## src/rtl/alk_pkg.sv

```systemverilog
// Shared constants and step-select encoding for the ALK loop-iteration controller.
package alk_pkg;

   localparam int ALK_LOOP_W = 6;

   localparam logic [ALK_LOOP_W-1:0] ALK_STEP_FAST = 6'd2;
   localparam logic [ALK_LOOP_W-1:0] ALK_STEP_SLOW = 6'd1;

   typedef enum logic [1:0] {
      STEP_NONE = 2'd0,
      STEP_SLOW = 2'd1,
      STEP_FAST = 2'd2
   } step_e;

endpackage

```

## src/rtl/alkloopctl.sv

```systemverilog
// M/D loop counter: load or step updates all outputs on the same edge, every output straight from a flop.
// stall_h freezes every register, loads included; there is no other backpressure.
module alkloopctl
   import alk_pkg::*;
(
   input  logic                  clk,
   input  logic                  reset_l,
   input  logic                  stall_h,
   input  logic                  ld_loop_h,
   input  logic [ALK_LOOP_W-1:0] loop_init_h,
   input  logic                  op_sign_h,
   input  logic                  muldiv_fast_l,
   input  logic                  mul_l,
   input  logic                  div_l,
   output logic                  loop_flag_h,
   output logic                  loop_last_h,
   output logic                  loop_odd_h,
   output logic                  md_sign_h,
   output logic [ALK_LOOP_W-1:0] loop_count_h
);

   logic [ALK_LOOP_W-1:0] cnt;
   logic [ALK_LOOP_W-1:0] cnt_next;
   logic [ALK_LOOP_W-1:0] step_amt;
   logic                  odd_next;
   logic                  sign_next;
   step_e                 step_sel;

   // Steps only count while running; a load masks any step in the same cycle.
   always_comb begin
      step_sel = STEP_NONE;
      if (!ld_loop_h && (cnt != '0)) begin
         if (!muldiv_fast_l)
            step_sel = STEP_FAST;
         else if (!mul_l || !div_l)
            step_sel = STEP_SLOW;
      end
   end

   always_comb begin
      step_amt  = '0;
      cnt_next  = cnt;
      odd_next  = loop_odd_h;
      sign_next = md_sign_h;
      case (step_sel)
         STEP_FAST: step_amt = ALK_STEP_FAST;
         STEP_SLOW: step_amt = ALK_STEP_SLOW;
         default:   step_amt = '0;
      endcase
      if (ld_loop_h) begin
         cnt_next  = loop_init_h;
         odd_next  = 1'b0;
         sign_next = op_sign_h;
      end else begin
         // Saturate at zero; a fast step from 1 is the odd-length tail.
         cnt_next = (cnt < step_amt) ? '0 : cnt - step_amt;
         if ((step_sel == STEP_FAST) && (cnt == 6'd1))
            odd_next = 1'b1;
      end
   end

   always_ff @(posedge clk or negedge reset_l) begin
      if (!reset_l) begin
         cnt         <= '0;
         loop_flag_h <= 1'b0;
         loop_last_h <= 1'b0;
         loop_odd_h  <= 1'b0;
         md_sign_h   <= 1'b0;
      end else if (!stall_h) begin
         cnt         <= cnt_next;
         loop_flag_h <= (cnt_next != '0);
         loop_last_h <= (cnt_next == 6'd1) || (cnt_next == 6'd2);
         loop_odd_h  <= odd_next;
         md_sign_h   <= sign_next;
      end
   end

   assign loop_count_h = cnt;

endmodule

```

## config.mk

```make
export PLATFORM = asap7
export DESIGN_NAME = alkloopctl
export DESIGN_NICKNAME = d
export VERILOG_FILES = /design/src/rtl/alk_pkg.sv /design/src/rtl/alkloopctl.sv
export SDC_FILE = /design/constraint.sdc
export NUM_CORES = 1
export LEC_CHECK = 0
export ABC_CLOCK_PERIOD_IN_PS = 347
export BUFFER_PORTS_ARGS = -buffer_cell BUFx2_ASAP7_75t_R
export CORE_UTILIZATION = 52
export CORNER = BC
export CTS_BUF_LIST = BUFx16f_ASAP7_75t_R
export CTS_CLUSTER_SIZE = 24
export DETAILED_ROUTE_END_ITERATION = 8
export GPL_ROUTABILITY_DRIVEN = 0
export GPL_TIMING_DRIVEN = 1
export PLACE_DENSITY_LB_ADDON = 0.1
export SYNTH_ARGS = -nofsm -noshare
export SYNTH_HDL_FRONTEND = slang
export SYNTH_SLANG_ARGS = --single-unit
export TNS_END_PERCENT = 5
```

## constraint.sdc

```tcl
# times in ps, capacitances in fF
create_clock -name clk -period 347 [get_ports clk]
set_input_delay 34.7 -clock clk [delete_from_list [all_inputs] [get_ports clk]]
set_output_delay 34.7 -clock clk [all_outputs]
set_load 5 [all_outputs]
```

==> qor.txt, run 1 <==
Final Hold Vio Count - 0
Share of cells above drive strength 1 - 39.0%
Total GRT Usage - 6.87%
Layout area overhead - 32.2%
Reg2Reg Depth - 9
Core Box Area - 19.8 um2
HP Class - input pin to asynchronous set/reset pin
Vias in the first global route - 859
CP Class - flop to flop
Post-Route WL - 219 um
Crit start category - flop
# hold bufs at CTS - 0
Remaining antenna violation count after routing - 0
Mapped Cells - 86
CP Launch Point - loop_count_h[2]
DR vias/cell - 5.86
Clock slew at reported path FFs - 6 ps
First DRT Iteration DRCs - 17
CTS max path bufs - 2
Worst path slowest cell - DFFASRHQNx1
DRC violations left - 0
Synthesized flop and latch total - 10
CP Max Fanout - 7
Tmin final - 296 ps
Worst EP arrival - 310 ps
Global-route wire length before repair - 369 um
Die Ht - 6.62 um
Setup crit end kind - flop
Die width - 6.62 um
Synth area leaders - DFFASRHQNx1 34%, NAND2x1 7.1%, INVx1 5.5%
Wire per inst - 1.46 um
Yosys cell types - 31
Diode count - 0
Max_cap viols - 0
Leak Pwr - 7.88 nW
First-pass iteration count of the detailed router - 3
Worst stage delay on the critical path - 58 ps
Top cell type's share of synthesized area - 34.1%
Slew headroom - 77.2%
Die area - 43.9 um2
Resized Gates After CTS - 0
WHS - 9.09 ps
Syn Area/Cell - 0.129 um2
Crit-path cells - AND3x1, AND2x2, OR5x1, FAx1, AND4x1, OR3x1, AND3x1, AND4x1, AO22x2
Layout Utilization - 74.0%
Synth Warn # - 1
Worst slew pin tran - 73.0 ps
Setup TNS - 0 ps
CTS Buf Count - 3
CTS Root Cell - BUFx16f
Largest net degree at the start of global routing - 17
GRT Residual Overflow - 0
Clock Latency Late Sink - 27 ps
Htree depth - 1
DP Wirelength - 166 um
Final Skew - 0.815 ps
FF-to-FF setup slack - 51 ps
Final Setup Violations - 0
Worst R2R End - loop_last_h
Pwr dens - 14200 nW/um2
# clock sinks - 10
Reg-to-Reg Start - loop_count_h[2]
Tcrit/Tclk final - 85.4%
Final net count - 134
Layout filler cell count - 118
Max-slew violation count - 0
Row count - 16
Worst VDD drop - 5250 uV
RSZ-0062 raised after global routing - false
Critical Path RT - 360 ps
Via Count - 879
Yosys top cell by area - DFFASRHQNx1
Area of the mapped netlist - 11.1 um2
Post-synthesis sequential area ratio - 34.1%
Setup Fix Bufs, Post-CTS - 0
CP Capture Point - loop_last_h
CTS tree - built
Top achievable clock speed - 3.37 GHz
Status - complete, no violations
# port buffers - 23
Initial Util - 56.0%
# IOs - 24
[synthesized netlist by cell type]
cell type	n
OR3x1	4
AOI21x1	1
BUFx3	1
BUFx6f	2
AO22x1	1
AO31x2	1
AND3x2	1
XNOR2x1	1
OA211x2	1
AOI22x1	2
BUFx2	1
AND3x1	3
OA22x2	1
AO221x1	2
AND4x1	2
AND2x2	5
AND2x4	1
INVx1	14
OR2x2	1
TIEHIx1	1
NOR2x1	2
AO21x1	5
NAND2x1	9
AO22x2	2
DFFASRHQNx1	10
OR4x1	2
XNOR2x2	1
OR5x1	1
FAx1	1
OAI21x1	2
OA21x2	5
[flip-flops by register name, indices dropped and copies added (netlist names)]
signal and flops:
loop_last_h 1, loop_odd_h 1, md_sign_h 1, loop_count_h 6, loop_flag_h 1
[kinds of logic after synthesis]
family,after synthesis,share of synthesized area (%)
other cells,1,0.394
fa+ha+maj,1,1.84
xor+xnor,2,3.02
buf+inv,18,9.58
simple gates,31,25.9
compound gates,23,25.2
flops,10,34.1
[worst max-delay path: cells and delay by family, from the launching register on]
family | cells | cell delay (ps)
AOI/OAI and AO/OA | 1 | 17
adders and majority gates | 1 | 40
DFF | 1 | 58
and+or+nand+nor | 7 | 166
[routing by layer]
layer / share of wire [%] / routed length [um] / global-route usage, % / vias to the layer above
M3: 44 / 96 / 12.2 / 58
M7: 0 / 0 / 0 / -
M5: 5.5 / 12 / 3.61 / 0
M1: - / - / - / 343
M6: 0 / 0 / 0 / 0
M2: 37 / 82 / 15.3 / 465
M4: 12 / 27 / 2.84 / 13
[layout make-up]
class | instances | area [um2] | area share [%]
Tie cell | 10 | 0.437 | 2.98
Inverter | 14 | 0.612 | 4.17
Sequential cell | 10 | 3.79 | 25.8
Clock inverter | 1 | 0.0583 | 0.397
Timing Repair Buffer | 23 | 1.68 | 11.4
Multi-Input combinational cell | 57 | 6.21 | 42.3
Clock buffer | 3 | 0.962 | 6.55
Tap cell | 32 | 0.933 | 6.36
[worst min-delay path by stage]
stage                      from  cells after the start         endpoint
finish                  reset_l                      1  loop_count_h[0]
global route            reset_l                      1  loop_count_h[0]
CTS                     reset_l                      1  loop_count_h[0]
detailed placement  loop_flag_h                      1      loop_flag_h
global placement    loop_flag_h                      1      loop_flag_h
floorplan               reset_l                      0  loop_count_h[0]
[layout by cell type (no fill, tap or decap), types with 4 or more instances in the layout]
cell,Yosys,final
DFFASRHQNx1,10,10
OR3x1,4,4
TIEHIx1,1,10
INVx1,14,14
OA21x2,5,5
AND2x2,5,5
BUFx2,1,23
NAND2x1,9,9
AO21x1,5,5
[stage by stage]
step           setup slack (ps)  cells  instance area, um2  total power [mW]
5_1_grt                    43.6    150                14.7             0.214
6_report                   50.7    150                14.7             0.208
3_3_place_gp               59.2    146                13.7             0.105
3_5_place_dp               58.4    146                13.7             0.105
4_1_cts                    51.4    150                14.7             0.209
2_1_floorplan              67.9     95                11.5            0.0946
[power by group]
part           leakage [nW]  internal [mW]  switching, mW
logic                  5.71         0.0255         0.0322
clock network          1.01         0.0795         0.0232
registers              1.16         0.0411        0.00638
(Power assumes the default switching activity.)
==> inputs of run 2 (changes only) <==
--- a/config.mk
+++ b/config.mk
@@ -14,7 +14,7 @@
 export DETAILED_ROUTE_END_ITERATION = 8
 export GPL_ROUTABILITY_DRIVEN = 0
 export GPL_TIMING_DRIVEN = 1
-export PLACE_DENSITY_LB_ADDON = 0.1
+export PLACE_DENSITY_LB_ADDON = 0.05
 export SYNTH_ARGS = -nofsm -noshare
 export SYNTH_HDL_FRONTEND = slang
 export SYNTH_SLANG_ARGS = --single-unit
==> qor.txt, run 2 (synthesized netlist as in run 1, its figures left out) <==
Row count - 16 (unchanged)
HP Class - input pin to asynchronous set/reset pin (unchanged)
Tmin final - 294 ps (was 296 ps)
# clock sinks - 10 (unchanged)
Share of cells above drive strength 1 - 39.0% (unchanged)
Worst stage delay on the critical path - 59 ps (was 58 ps)
Htree depth - 1 (unchanged)
Buf/Inv on CP - 0 (unchanged)
Status - complete, no violations (unchanged)
Diode count - 0 (unchanged)
Number of flip-flops in the largest register - 6 (unchanged)
First-pass iteration count of the detailed router - 3 (unchanged)
CTS Root Cell - BUFx16f (unchanged)
Final WS setup - 52.8 ps (was 50.7 ps)
Critical path depth - 9 (unchanged)
# port buffers - 23 (unchanged)
RSZ-0062 raised after global routing - false (unchanged)
Commonest non-fill, non-tap cell in the layout - BUFx2 (unchanged)
Setup crit end kind - flop (unchanged)
Post-Route WL - 224 um (was 219 um)
Final Setup Violations - 0 (unchanged)
CTS Buf Count - 3 (unchanged)
Finished Layout Cells - 150 (unchanged)
Die width - 6.62 um (unchanged)
Worst EP arrival - 307 ps (was 310 ps)
Total GRT Usage - 6.93% (was 6.87%)
Critical Path RT - 360 ps (about the same)
Slew headroom - 77.7% (was 77.2%)
# hold bufs at CTS - 0 (unchanged)
CTS tree - built (unchanged)
Setup TNS - 0 ps (unchanged)
Final net count - 134 (unchanged)
Register area - 3.79 um2 (unchanged)
Area of the multi-input gates - 6.21 um2 (unchanged)
Max_cap viols - 0 (unchanged)
Resized Gates After CTS - 0 (unchanged)
Final Skew - 0.935 ps (was 0.815 ps)
Tcrit/Tclk final - 84.8% (was 85.4%)
Worst slew pin tran - 71.3 ps (was 73.0 ps)
Layout filler cell count - 114 (was 118)
GRT Residual Overflow - 0 (unchanged)
Layout area overhead - 32.2% (unchanged)
Crit start category - flop (unchanged)
Die Ht - 6.62 um (unchanged)
# placed instances - 146 (unchanged)
# IOs - 24 (unchanged)
Die area - 43.9 um2 (unchanged)
DR vias/cell - 5.79 (was 5.86)
Initial Util - 56.0% (unchanged)
DRC violations left - 0 (unchanged)
Crit-path cells - AND3x1, AND2x2, OR5x1, FAx1, AND4x1, OR3x1, AND3x1, AND4x1, AO22x2 (unchanged)
Total power - 0.209 mW (was 0.208 mW)
Worst VDD drop - 5950 uV (was 5250 uV)
Most frequent cells in the layout - 23 x BUFx2, 14 x INVx1, 10 x DFFASRHQNx1, 10 x TIEHIx1, 9 x NAND2x1 (unchanged)
First DRT Iteration DRCs - 4 (was 17)
Largest net degree at the start of global routing - 17 (unchanged)
Wire per inst - 1.49 um (was 1.46 um)
Top achievable clock speed - 3.40 GHz (was 3.37 GHz)
Leak Pwr - 7.88 nW (unchanged)
Remaining antenna violation count after routing - 0 (unchanged)
Global-route wire length before repair - 371 um (was 369 um)
Crit path max-delay family - simple AND/OR/NAND/NOR gates (unchanged)
Worst path slowest cell - DFFASRHQNx1 (unchanged)
Setup Fix Bufs, Post-CTS - 0 (unchanged)
Clock Latency Late Sink - 27 ps (about the same)
Via Count - 868 (was 879)
Pwr dens - 14200 nW/um2 (about the same)
Final Hold Vio Count - 0 (unchanged)
DP Wirelength - 180 um (was 166 um)
Reg2Reg Depth - 9 (unchanged)
CP Max Fanout - 7 (unchanged)
Worst slack, placed - 56.4 ps (was 58.4 ps)
Core Box Area - 19.8 um2 (unchanged)
Vias in the first global route - 879 (was 859)
Max-slew violation count - 0 (unchanged)
Clock slew at reported path FFs - 6 ps (about the same)
CP Class - flop to flop (unchanged)
CTS max path bufs - 2 (unchanged)
==> run 2: through the flow <==
step | hold WS (ps) | cell area [um2] | util [%]
global route | 9.30 | 14.7 | 74.0
finish | 9.01 | 14.7 | 74.0
floorplan | 17.8 | 11.5 | -
CTS | 9.32 | 14.7 | 74.0
detailed placement | 39.2 | 13.7 | 68.9
global placement | 38.7 | 13.7 | 68.9
==> run 2: layout make-up <==
class                           instances  share of cell area, %
Sequential cell                        10                   25.8
Tie cell                               10                   2.98
Timing Repair Buffer                   23                   11.4
Tap cell                               32                   6.36
Inverter                               14                   4.17
Clock inverter                          1                  0.397
Clock buffer                            3                   6.55
Multi-Input combinational cell         57                   42.3
==> run 2: report_power, final <==
part           internal, mW  leakage, nW  switching [mW]  total, mW
Clock                0.0795         1.01          0.0237      0.103
Sequential           0.0411         1.16         0.00647     0.0476
Combinational        0.0255         5.71          0.0323     0.0578
Total                 0.146         7.88          0.0625      0.209
==> run 2: worst paths after layout <==
check / start / endpoint / slack [ps]
max reg2reg: loop_count_h[2] / loop_last_h / 53
min reg2reg: loop_flag_h / loop_flag_h / 41
max in group asynchronous: reset_l / loop_count_h[5] / 329
min in group clk: op_sign_h / md_sign_h / 21
max: loop_count_h[2] / loop_last_h / 53
min: reset_l / loop_count_h[0] / 9
==> run 2: layer usage <==
metal / track usage (%) / wire length (um)
M7: 0 / 0
M4: 3.24 / 23
M6: 0 / 0
M5: 3.41 / 11
M2: 14.1 / 81
M3: 13.4 / 108
